File: src/rtl/rv_host_port_if.sv
// Host/console port bus: uRV dm_* data-memory bus plus the TX byte stream and completion outputs.
// Latency: none (wiring only).
// Backpressure: dm_ready_o stalls the CPU store; tx_ready_i throttles the byte stream.
interface rv_host_port_if;
  logic [31:0] dm_addr_i;
  logic [31:0] dm_data_s_i;
  logic [3:0]  dm_data_select_i;
  logic        dm_store_i;
  logic        dm_load_i;
  logic [31:0] dm_data_l_o;
  logic        dm_store_done_o;
  logic        dm_load_done_o;
  logic        dm_ready_o;
  logic [7:0]  tx_data_o;
  logic        tx_valid_o;
  logic        tx_ready_i;
  logic        test_done_o;
  logic [31:0] test_code_o;

  // Peripheral side
  modport slave (
    input  dm_addr_i, dm_data_s_i, dm_data_select_i, dm_store_i, dm_load_i, tx_ready_i,
    output dm_data_l_o, dm_store_done_o, dm_load_done_o, dm_ready_o,
           tx_data_o, tx_valid_o, test_done_o, test_code_o
  );

  // CPU / sink side
  modport master (
    output dm_addr_i, dm_data_s_i, dm_data_select_i, dm_store_i, dm_load_i, tx_ready_i,
    input  dm_data_l_o, dm_store_done_o, dm_load_done_o, dm_ready_o,
           tx_data_o, tx_valid_o, test_done_o, test_code_o
  );
endinterface

File: src/rtl/rv_host_port.sv
// Host/console peripheral: TX store -> byte FIFO -> valid/ready stream; DONE store latches a sticky completion code.
// Latency: store/load done pulses one cycle after acceptance; a pushed byte is visible on the stream one cycle after push.
// Backpressure: TX store into a full FIFO drops dm_ready_o until the byte fits. Option macro RV_HOST_PORT_DRAIN_ON_DONE_EN.
module rv_host_port #(
  parameter logic [31:0] g_base_addr  = 32'h0010_0000,
  parameter int          g_fifo_depth = 16
) (
  input  logic          clk_i,
  input  logic          rst_i,
  rv_host_port_if.slave bus
);

  localparam int            AW      = $clog2(g_fifo_depth);
  localparam int            CW      = AW + 1;
  localparam logic [CW-1:0] DEPTH_C = CW'(g_fifo_depth);

  localparam logic [0:0] S_IDLE  = 1'b0;
  localparam logic [0:0] S_STALL = 1'b1;

  localparam logic [1:0] OFF_TX     = 2'd0;
  localparam logic [1:0] OFF_DONE   = 2'd1;
  localparam logic [1:0] OFF_STATUS = 2'd2;
  localparam logic [1:0] OFF_CODE   = 2'd3;

  // FIFO storage and bookkeeping
  logic [7:0]    mem_q [g_fifo_depth];
  logic [AW-1:0] wr_ptr_q, rd_ptr_q;
  logic [CW-1:0] count_q, count_d;

  // Control state
  logic [0:0]  state_q, state_d;
  logic [7:0]  stall_byte_q, stall_byte_d;
  logic        store_done_q, store_done_d;
  logic        load_done_q, load_done_d;
  logic [31:0] data_l_q, data_l_d;
  logic        done_req_q, done_req_d;
  logic        test_done_q, test_done_d;
  logic [31:0] code_q, code_d;

  logic        hit, st_hit, ld_hit, full, empty, push, pop;
  logic [1:0]  offset;
  logic [7:0]  push_byte;
  logic [31:0] cnt_ext, status_w;
  logic        unused_bits;

  assign hit    = (bus.dm_addr_i[31:4] == g_base_addr[31:4]);
  assign offset = bus.dm_addr_i[3:2];
  assign st_hit = bus.dm_store_i && hit;
  // Loads are ignored while a TX store is stalled, like every other bus input
  assign ld_hit = (state_q == S_IDLE) && bus.dm_load_i && hit;

  // Full comes from the registered count, so a same-cycle pop never admits a push into a full FIFO
  assign full  = (count_q == DEPTH_C);
  assign empty = (count_q == '0);
  assign pop   = !empty && bus.tx_ready_i;

  assign cnt_ext  = 32'(count_q);
  assign status_w = {16'h0, cnt_ext[7:0], 5'b0, full, empty, test_done_q};

  assign unused_bits = ^{bus.dm_addr_i[1:0], bus.dm_data_select_i[3:1], bus.dm_data_s_i[31:8] & 24'h0, cnt_ext[31:8]};

  // Store decode and IDLE/STALL sequencing
  always_comb begin
    state_d      = state_q;
    stall_byte_d = stall_byte_q;
    push         = 1'b0;
    push_byte    = bus.dm_data_s_i[7:0];
    store_done_d = 1'b0;
    done_req_d   = done_req_q;
    code_d       = code_q;
    case (state_q)
      S_IDLE: begin
        if (st_hit) begin
          case (offset)
            OFF_TX: begin
              if (bus.dm_data_select_i[0] && full) begin
                state_d      = S_STALL;
                stall_byte_d = bus.dm_data_s_i[7:0];
              end else begin
                push         = bus.dm_data_select_i[0];
                store_done_d = 1'b1;
              end
            end
            OFF_DONE: begin
              // First completion code wins; later DONE stores only complete
              if (!done_req_q) begin
                done_req_d = 1'b1;
                code_d     = bus.dm_data_s_i;
              end
              store_done_d = 1'b1;
            end
            default: store_done_d = 1'b1;
          endcase
        end
      end
      S_STALL: begin
        push_byte = stall_byte_q;
        if (!full) begin
          push         = 1'b1;
          store_done_d = 1'b1;
          state_d      = S_IDLE;
        end
      end
      default: state_d = S_IDLE;
    endcase
  end

  // Load response: register read data, zero when not answering a load
  always_comb begin
    load_done_d = ld_hit;
    data_l_d    = 32'h0;
    if (ld_hit) begin
      case (offset)
        OFF_STATUS: data_l_d = status_w;
        OFF_CODE:   data_l_d = code_q;
        default:    data_l_d = 32'h0;
      endcase
    end
  end

  // Completion flag: either follows the DONE write directly or waits for the FIFO to drain
  always_comb begin
`ifdef RV_HOST_PORT_DRAIN_ON_DONE_EN
    test_done_d = test_done_q | (done_req_q & empty);
`else
    test_done_d = done_req_d;
`endif
  end

  // Occupancy next-state from push/pop pair
  always_comb begin
    case ({push, pop})
      2'b10:   count_d = count_q + CW'(1);
      2'b01:   count_d = count_q - CW'(1);
      default: count_d = count_q;
    endcase
  end

  // Control registers
  always_ff @(posedge clk_i) begin
    if (rst_i) begin
      state_q      <= S_IDLE;
      stall_byte_q <= 8'h0;
      store_done_q <= 1'b0;
      load_done_q  <= 1'b0;
      data_l_q     <= 32'h0;
      done_req_q   <= 1'b0;
      test_done_q  <= 1'b0;
      code_q       <= 32'h0;
    end else begin
      state_q      <= state_d;
      stall_byte_q <= stall_byte_d;
      store_done_q <= store_done_d;
      load_done_q  <= load_done_d;
      data_l_q     <= data_l_d;
      done_req_q   <= done_req_d;
      test_done_q  <= test_done_d;
      code_q       <= code_d;
    end
  end

  // FIFO pointers and count; pointers wrap naturally at the power-of-2 depth
  always_ff @(posedge clk_i) begin
    if (rst_i) begin
      wr_ptr_q <= '0;
      rd_ptr_q <= '0;
      count_q  <= '0;
    end else begin
      if (push) wr_ptr_q <= wr_ptr_q + AW'(1);
      if (pop)  rd_ptr_q <= rd_ptr_q + AW'(1);
      count_q <= count_d;
    end
  end

  // FIFO storage; contents are masked by the empty flag so no reset is needed
  always_ff @(posedge clk_i) begin
    if (push) mem_q[wr_ptr_q] <= push_byte;
  end

  assign bus.dm_data_l_o     = data_l_q;
  assign bus.dm_store_done_o = store_done_q;
  assign bus.dm_load_done_o  = load_done_q;
  assign bus.dm_ready_o      = (state_q == S_IDLE);
  assign bus.tx_valid_o      = !empty;
  assign bus.tx_data_o       = empty ? 8'h0 : mem_q[rd_ptr_q];
  assign bus.test_done_o     = test_done_q;
  assign bus.test_code_o     = code_q;

endmodule

File: src/flat_wrapper.sv
// flat-port wrapper written by rule: the top's interface ports become plain ports
module rv_host_port_flat 
#(
  parameter logic [31:0] g_base_addr  = 32'h0010_0000,
  parameter int          g_fifo_depth = 16
)
  (clk_i, rst_i, bus_dm_addr_i, bus_dm_data_s_i, bus_dm_data_select_i, bus_dm_store_i, bus_dm_load_i, bus_tx_ready_i, bus_dm_data_l_o, bus_dm_store_done_o, bus_dm_load_done_o, bus_dm_ready_o, bus_tx_data_o, bus_tx_valid_o, bus_test_done_o, bus_test_code_o);
  rv_host_port_if bus_i ();
  input  logic clk_i;
  input  logic rst_i;
  input wire logic [$bits(bus_i.dm_addr_i)-1:0] bus_dm_addr_i;
  input wire logic [$bits(bus_i.dm_data_s_i)-1:0] bus_dm_data_s_i;
  input wire logic [$bits(bus_i.dm_data_select_i)-1:0] bus_dm_data_select_i;
  input wire logic [$bits(bus_i.dm_store_i)-1:0] bus_dm_store_i;
  input wire logic [$bits(bus_i.dm_load_i)-1:0] bus_dm_load_i;
  input wire logic [$bits(bus_i.tx_ready_i)-1:0] bus_tx_ready_i;
  output wire logic [$bits(bus_i.dm_data_l_o)-1:0] bus_dm_data_l_o;
  output wire logic [$bits(bus_i.dm_store_done_o)-1:0] bus_dm_store_done_o;
  output wire logic [$bits(bus_i.dm_load_done_o)-1:0] bus_dm_load_done_o;
  output wire logic [$bits(bus_i.dm_ready_o)-1:0] bus_dm_ready_o;
  output wire logic [$bits(bus_i.tx_data_o)-1:0] bus_tx_data_o;
  output wire logic [$bits(bus_i.tx_valid_o)-1:0] bus_tx_valid_o;
  output wire logic [$bits(bus_i.test_done_o)-1:0] bus_test_done_o;
  output wire logic [$bits(bus_i.test_code_o)-1:0] bus_test_code_o;
  assign bus_i.dm_addr_i = bus_dm_addr_i;
  assign bus_i.dm_data_s_i = bus_dm_data_s_i;
  assign bus_i.dm_data_select_i = bus_dm_data_select_i;
  assign bus_i.dm_store_i = bus_dm_store_i;
  assign bus_i.dm_load_i = bus_dm_load_i;
  assign bus_i.tx_ready_i = bus_tx_ready_i;
  assign bus_dm_data_l_o = bus_i.dm_data_l_o;
  assign bus_dm_store_done_o = bus_i.dm_store_done_o;
  assign bus_dm_load_done_o = bus_i.dm_load_done_o;
  assign bus_dm_ready_o = bus_i.dm_ready_o;
  assign bus_tx_data_o = bus_i.tx_data_o;
  assign bus_tx_valid_o = bus_i.tx_valid_o;
  assign bus_test_done_o = bus_i.test_done_o;
  assign bus_test_code_o = bus_i.test_code_o;
  rv_host_port #(.g_base_addr(g_base_addr), .g_fifo_depth(g_fifo_depth)) u_core (.clk_i(clk_i), .rst_i(rst_i), .bus(bus_i));
endmodule
File: config.mk
export PLATFORM = ihp-sg13g2
export DESIGN_NAME = rv_host_port_flat
export DESIGN_NICKNAME = d
export VERILOG_FILES = /design/src/rtl/rv_host_port_if.sv /design/src/rtl/rv_host_port.sv /design/src/flat_wrapper.sv
export SDC_FILE = /design/constraint.sdc
export NUM_CORES = 1
export LEC_CHECK = 0
export BUFFER_PORTS_ARGS = -buffer_cell sg13g2_buf_2
export CORE_MARGIN = 24
export CORE_UTILIZATION = 55
export CTS_BUF_LIST = sg13g2_buf_4 sg13g2_buf_8 sg13g2_buf_16
export DETAILED_ROUTE_END_ITERATION = 6
export PLACE_DENSITY = 0.79
export SYNTH_ARGS = -nofsm -noshare
export SYNTH_HDL_FRONTEND = slang
export SYNTH_SLANG_ARGS = --single-unit
File: constraint.sdc
create_clock -name clk_i -period 3.6 [get_ports clk_i]
set_input_delay 0.18 -clock clk_i [delete_from_list [all_inputs] [get_ports clk_i]]
set_output_delay 0.18 -clock clk_i [all_outputs]
set_load 0.02 [all_outputs]
==> results of run 1 <==
cells in the final DEF (no fill, tap or decap), types with 5 or more instances in the layout:
cell	instances
sg13g2_nand2b_1	6
sg13g2_nand3_1	18
sg13g2_a21oi_1	58
sg13g2_nand4_1	10
sg13g2_inv_1	9
sg13g2_buf_1	67
sg13g2_buf_2	144
sg13g2_mux4_1	35
sg13g2_and2_1	39
sg13g2_tiehi	221
sg13g2_buf_16	28
sg13g2_nor2b_1	17
sg13g2_nor2_1	39
sg13g2_nand2_1	78
sg13g2_nor4_2	5
sg13g2_dfrbpq_1	221
sg13g2_buf_8	6
sg13g2_nor3_1	7
sg13g2_nor4_1	5
sg13g2_mux2_1	154
worst register-to-register path: stages, from the launching register on:
cell	delay [ps]
sg13g2_dfrbpq_1	200
sg13g2_nor2_1	130
sg13g2_nand2_1	100
sg13g2_nor4_2	200
sg13g2_a21o_1	260
sg13g2_buf_1	180
sg13g2_nand3_1	590
sg13g2_mux2_1	250
kinds of logic (layout without fill, tap and decap cells):
| group | Yosys count | in the layout | share of synthesized area |
|---|---|---|---|
| flip-flops | 221 | 221 | 0.587 |
| multiplexers | 189 | 189 | 0.224 |
| AND/OR/NAND/NOR | 231 | 231 | 0.108 |
| AO/OA/AOI/OAI | 65 | 65 | 0.0330 |
| other | 1 | 221 | 0.000394 |
| XOR/XNOR | 6 | 6 | 0.00472 |
| buffers and inverters | 86 | 254 | 0.0427 |
registers in the layout, indices dropped and copies added, names as in the netlist, 4 cells and up, named ones only:
name                    cells
u_core.rd_ptr_q             4
u_core.mem_q              128
u_core.stall_byte_q         8
u_core.bus.dm_data_l_o     32
u_core.bus.test_code_o     32
u_core.wr_ptr_q             4
u_core.count_q              5
final timing paths:
kind	end	slack (ps)	cells past startpoint
setup / recovery	bus_tx_data_o[4]	1380	8
hold / removal	u_core.done_req_q	40	2
setup reg to reg	u_core.mem_q[5][7]	1580	7
hold reg to reg	u_core.bus.dm_data_l_o[5]	280	1
per-stage QoR:
stage	worst slack [ps]	total power (W)	instance area (sq um)
floorplan	2110	0.00355	20000
global placement	1330	0.00361	21100
detailed placement	1250	0.00362	21100
CTS	1340	0.00553	22500
global route	1250	0.00564	22500
finish	1380	0.00551	22500
layout make-up:
type | instances | area, sq um
Tie cell | 221 | 1600
Sequential cell | 221 | 10800
Multi-Input combinational cell | 491 | 6810
Fill cell | 1414 | 9990
Inverter | 9 | 49.0
Timing Repair Buffer | 211 | 1790
Clock buffer | 34 | 1410
power groups by stage:
stage,Combinational (W),Clock (W),Sequential (W)
final,0.000240,0.00192,0.00335
after global routing,0.000262,0.00203,0.00335
after CTS,0.000236,0.00194,0.00335
after detailed placement,0.000235,0,0.00338
after global placement,0.000232,0,0.00338
after floorplan,0.000175,0,0.00337
metal layers:
metal,global-route usage,vias to the layer above,wire length (microns)
Metal1,-,3548,-
Metal2,0.203,2915,18400
Metal3,0.133,63,14800
Metal4,0,0,359
Metal5,0,-,0
==> results.toml, run 1 <==
[synthesis]
synth.top_cells.by_area = "sg13g2_dfrbpq_1 (59%), sg13g2_mux2_1 (15%), sg13g2_mux4_1 (7.2%)"
synth_warnings = 1
synth.ff_latch_count = 221
synth.distinct_cells = 31
post_synth_instance_area_sq_um = 18400
register_area_share_after_synthesis = 0.587
synth.top_cell.area_share = 0.587
ys_flop_type = "sg13g2_dfrbpq_1"
ys_top_cells_by_count = "sg13g2_dfrbpq_1 (221), sg13g2_mux2_1 (154), sg13g2_nand2_1 (78)"
post_syn_area_per_cell_sq_um = 23.1
synthMostInstantiatedCell = "sg13g2_dfrbpq_1"
netlist.top_cell.by_area = "sg13g2_dfrbpq_1"
syn_inst = 799

[sta]
fanout_violations = 0
timing.fmax_mhz = 450
worst_pin_slew_ps = 707
report.final.slew_viol_count = 0
finalSetupViolations = 0
max-slew-margin-rel = 0.718
setup_repair_after_global_routing_missed_its_margin = "false"
timing.final.hold_violations = 0
clock_skew_ps = 9.93
total_negative_setup_slack_ps = 0
worst_hold_slack_ps = 37.9
time_the_final_worst_path_needs_with_i_o_delays_and_setup_ps = 2220
finalCritPeriodShare = 0.617

[floorplanning]
die_y_extent_microns = 231
ios = 150
floorplan.die_area_sq_um = 53400
start_util = 0.567
placement_rows = 47
tapcell.inserted = 0
die_width_microns = 231
floorplan.core_area_sq_um = 32500

[global_route]
grt_antenna_before_repair = 0
gr_ovfl_total = 0
grt_first_pass_wirelength_microns = 51300
total_global_routing_track_utilization = 0.0822
first_global_vias = 7091
grt_max_degree = 9

[run]
timing.max_cap.violations = 0

[critical_path]
setup.worst_path.class = "register to output port"
critPathTopFamily = "buffers and inverters"
crit_path_cell_trace = "buf_1 -> buf_1 -> mux4_1 -> nand2_1 -> a21oi_1 -> a21oi_1 -> nor2_1 -> buf_2"
crit_path_top_delay_cell = "sg13g2_dfrbpq_1"
worst_path_largest_cell_delay_ps = 390
crit_path_start_kind = "register"
cp-end-kind = "output port"
cp.required_ps = 3420
r2r-start = "u_core.state_q"
worst-path-max-fanout = 8
worstPathArrival_ps = 2040
wp_buf_inv = 3

[route]
dr.first_iter.drc_count = 337
route.detailed.vias_per_inst = 5.50
remaining_drc_errors = 0
routed_wl_microns = 33600
route.vias.total = 6526
drt-pass1-iter-count = 4
antenna_viol_nets_final = 0
avgRoutedWirePerCell_microns = 28.3

[place]
portBuffers = 144
placed_cells_incl_taps = 1153
hpwlAfterDp_microns = 25800
place_congestion = 0.581

[clock_tree]
clk_pin_slew_ps = 30
cts.sinks = 221
tritoncts = "done"
post_cts_hold_fix_bufs = 0
cts_max_level = 2
post_cts_resize_count = 0
clock_path_buffers = 3
clock_buffers_created_by_tritoncts = 33
cts.repair_timing.setup_buffer_count = 0
cts.root.buffer_cell = "sg13g2_buf_8"
clk_latency_ps = 300

[power_and_ir_drop]
power.switching_w = 0.000810
power.clock.fraction = 0.348
power_density_nw_per_um2 = 245
share_comb_of_total_power = 0.044
sw_share = 0.147
leakage_power_figure_nw = 770
vdd_ir_drop_max_v = 0.00398
p_int_w = 0.00470
share_seq_of_total_power = 0.608

[finish]
area.growth.synth_to_final_pct = 22.0
drive_gt1_frac = 0.155
stdcell_count = 1187
count_of_inserted_antenna_diode_cells = 0
post_layout_utilization_of_the_core = 0.692
fin_nets = 1261

[worst_hold_path]
worstHoldPathType = "primary input to register"
timing.hold.worst.start = "rst_i"

[outcome]
run_status = "finished clean"
Power figures use the tool's default switching activity.
==> run 2, diff against run 1 <==
==> constraint.sdc (replaced) <==
create_clock -name clk_i -period 2.3 [get_ports clk_i]
set_input_delay 0.115 -clock clk_i [delete_from_list [all_inputs] [get_ports clk_i]]
set_output_delay 0.115 -clock clk_i [all_outputs]
set_load 0.02 [all_outputs]
==> run 2 against run 1 <==
Compared with the run above:
- die area is the same
- global-route usage is 0.18 points higher
- utilization up 2.0 points
- flip-flop and latch count stayed put
- cell area up 2.8%
- combinational power is 70% higher
- sequential power increased by 57%
- clock power rose by 57%
- largest cell class unchanged
==> results.toml, run 2 (synthesis gave the netlist of run 1 again) <==
[outcome]
run_status = "finished clean"

[global_route]
total_global_routing_track_utilization = 0.0840
grt_busiest_layer = "Metal2"
metal4_routing_resource_usage_after_global_routing = 0
globalRoutemetal3Util = 0.135
first_global_vias = 7264
grt_first_pass_wirelength_microns = 52400
grt_max_degree = 9
grt_antenna_before_repair = 0
grtUsagemetal2 = 0.209
gr_ovfl_total = 0

[route]
dr.first_iter.drc_count = 294
routed_wl_microns = 34600
antenna_viol_nets_final = 0
remaining_drc_errors = 0
avgRoutedWirePerCell_microns = 28.0
route.detailed.vias_per_inst = 5.48
route.vias.total = 6787
drt-pass1-iter-count = 4

[finish]
max_ffs_per_register = 128
drive_gt1_frac = 0.153
fin_nets = 1312
regMostFlops = "u_core.mem_q"
count_of_inserted_antenna_diode_cells = 0
most_frequent_cells_in_the_layout = "sg13g2_dfrbpq_1 (221), sg13g2_tiehi (221), sg13g2_mux2_1 (154), sg13g2_buf_2 (148), sg13g2_buf_1 (85)"
final.fill_count = 1380
area.growth.synth_to_final_pct = 25.5

[floorplanning]
die_width_microns = 231
floorplan.core_area_sq_um = 32500
floorplan.die_area_sq_um = 53400
start_util = 0.567
tapcell.inserted = 0
placement_rows = 47
ios = 150
die_y_extent_microns = 231

[critical_path]
crit_end = "u_core.mem_q[8][0]"
worstRegToRegCells = 8
worst-path-max-fanout = 8
reg2reg_to = "u_core.mem_q[8][0]"
critical-path-top-cell-by-count = "sg13g2_buf_1"
cp-end-kind = "register"
setup.worst_path.class = "register to register"
worstPathArrival_ps = 2030
worst_path_largest_cell_delay_ps = 280
r2r-start = "u_core.count_q[2]"
worst_setup_path_startpoint = "u_core.count_q[2]"
crit_path_start_kind = "register"
crit_path_top_delay_cell = "sg13g2_buf_1"
crit_path_cell_trace = "nor4_1 -> nand2_1 -> and2_1 -> a21o_1 -> buf_1 -> nand3_1 -> buf_1 -> mux2_1"
ff2ff_setup_slack_ps = 440
cp.required_ps = 2470

[clock_tree]
tritoncts = "done"
cts.sinks = 221
cts.root.buffer_cell = "sg13g2_buf_8"
clock_path_buffers = 3
cts.repair_timing.setup_buffer_count = 0
clk_latency_ps = 300
clk_pin_slew_ps = 30
cts_max_level = 2
clock_buffers_created_by_tritoncts = 33

[sta]
total_negative_setup_slack_ps = 0
max-slew-margin-rel = 0.850
timing.fmax_mhz = 539
finalSetupViolations = 0
fanout_violations = 0
timing.final.hold_violations = 0
worst_pin_slew_ps = 375
setup_repair_after_global_routing_missed_its_margin = "false"
clock_skew_ps = 7.93
report.final.slew_viol_count = 0
time_the_final_worst_path_needs_with_i_o_delays_and_setup_ps = 1860
finalCritPeriodShare = 0.807

[worst_hold_path]
worstHoldPathType = "primary input to register"

[place]
portBuffers = 144
place_congestion = 0.581
hpwlAfterDp_microns = 26100

[power_and_ir_drop]
vdd_ir_drop_max_v = 0.00687
power_after_layout_w = 0.00867
power_density_nw_per_um2 = 375
leakage_power_figure_nw = 741

[run]
timing.max_cap.violations = 0
## run 2: critical path: cells and delay by family, from the launching register on
kind                   cells  cell delay, ps
AOI/OAI and AO/OA          1             190
DFF                        1             240
buffers and inverters      2             440
and+or+nand+nor            4             610
muxes                      1             250
## run 2: where the power goes
part,internal (W),total (W),switching [W]
logic,0.000203,0.000408,0.000205
registers,0.00523,0.00525,0.0000217
clock network,0.00195,0.00301,0.00106
## run 2: area by class of cell
cell class	count	area (sq um)	share of cell area
Tie cell	221	1600	0.0693
Clock buffer	34	1410	0.0610
Sequential cell	221	10800	0.468
Timing Repair Buffer	262	2430	0.105
Inverter	9	49.0	0.00212
Multi-Input combinational cell	491	6810	0.295
## run 2: metal layers
| layer | vias up | routed length [microns] |
|---|---|---|
| Metal4 | 0 | 517 |
| Metal1 | 3654 | - |
| Metal5 | - | 0 |
| Metal3 | 119 | 15300 |
| Metal2 | 3014 | 18800 |
## run 2: timing repair
action / 4_1_cts / 5_1_grt
setup endpoints to repair: 0 / 0
resized for setup: 0 / 0
hold buffers: 26 / 1
endpoints found under the hold margin: 25 / 1
## run 2: how the worst min path moves through the flow
stage,from,to,depth (start not counted)
6_report,bus_dm_data_s_i[4],u_core.bus.test_code_o[4],3
5_1_grt,bus_dm_data_s_i[4],u_core.bus.test_code_o[4],3
4_1_cts,bus_dm_load_i,u_core.bus.dm_load_done_o,3
3_5_place_dp,u_core.bus.test_code_o[13],u_core.bus.dm_data_l_o[13],1
3_3_place_gp,u_core.bus.test_code_o[31],u_core.bus.dm_data_l_o[31],1
2_1_floorplan,bus_dm_load_i,u_core.bus.dm_load_done_o,2
## run 2: stage by stage
stage | utilization | hold slack [ps] | setup slack, ps | area [sq um] | cells
3_3_place_gp | 0.655 | 272 | 435 | 21300 | 1177
6_report | 0.712 | 21.8 | 445 | 23100 | 1238
3_5_place_dp | 0.655 | 273 | 387 | 21300 | 1177
5_1_grt | 0.712 | 5.62 | 311 | 23100 | 1238
4_1_cts | 0.712 | 0.997 | 453 | 23100 | 1237
2_1_floorplan | - | 222 | 867 | 20000 | 1019
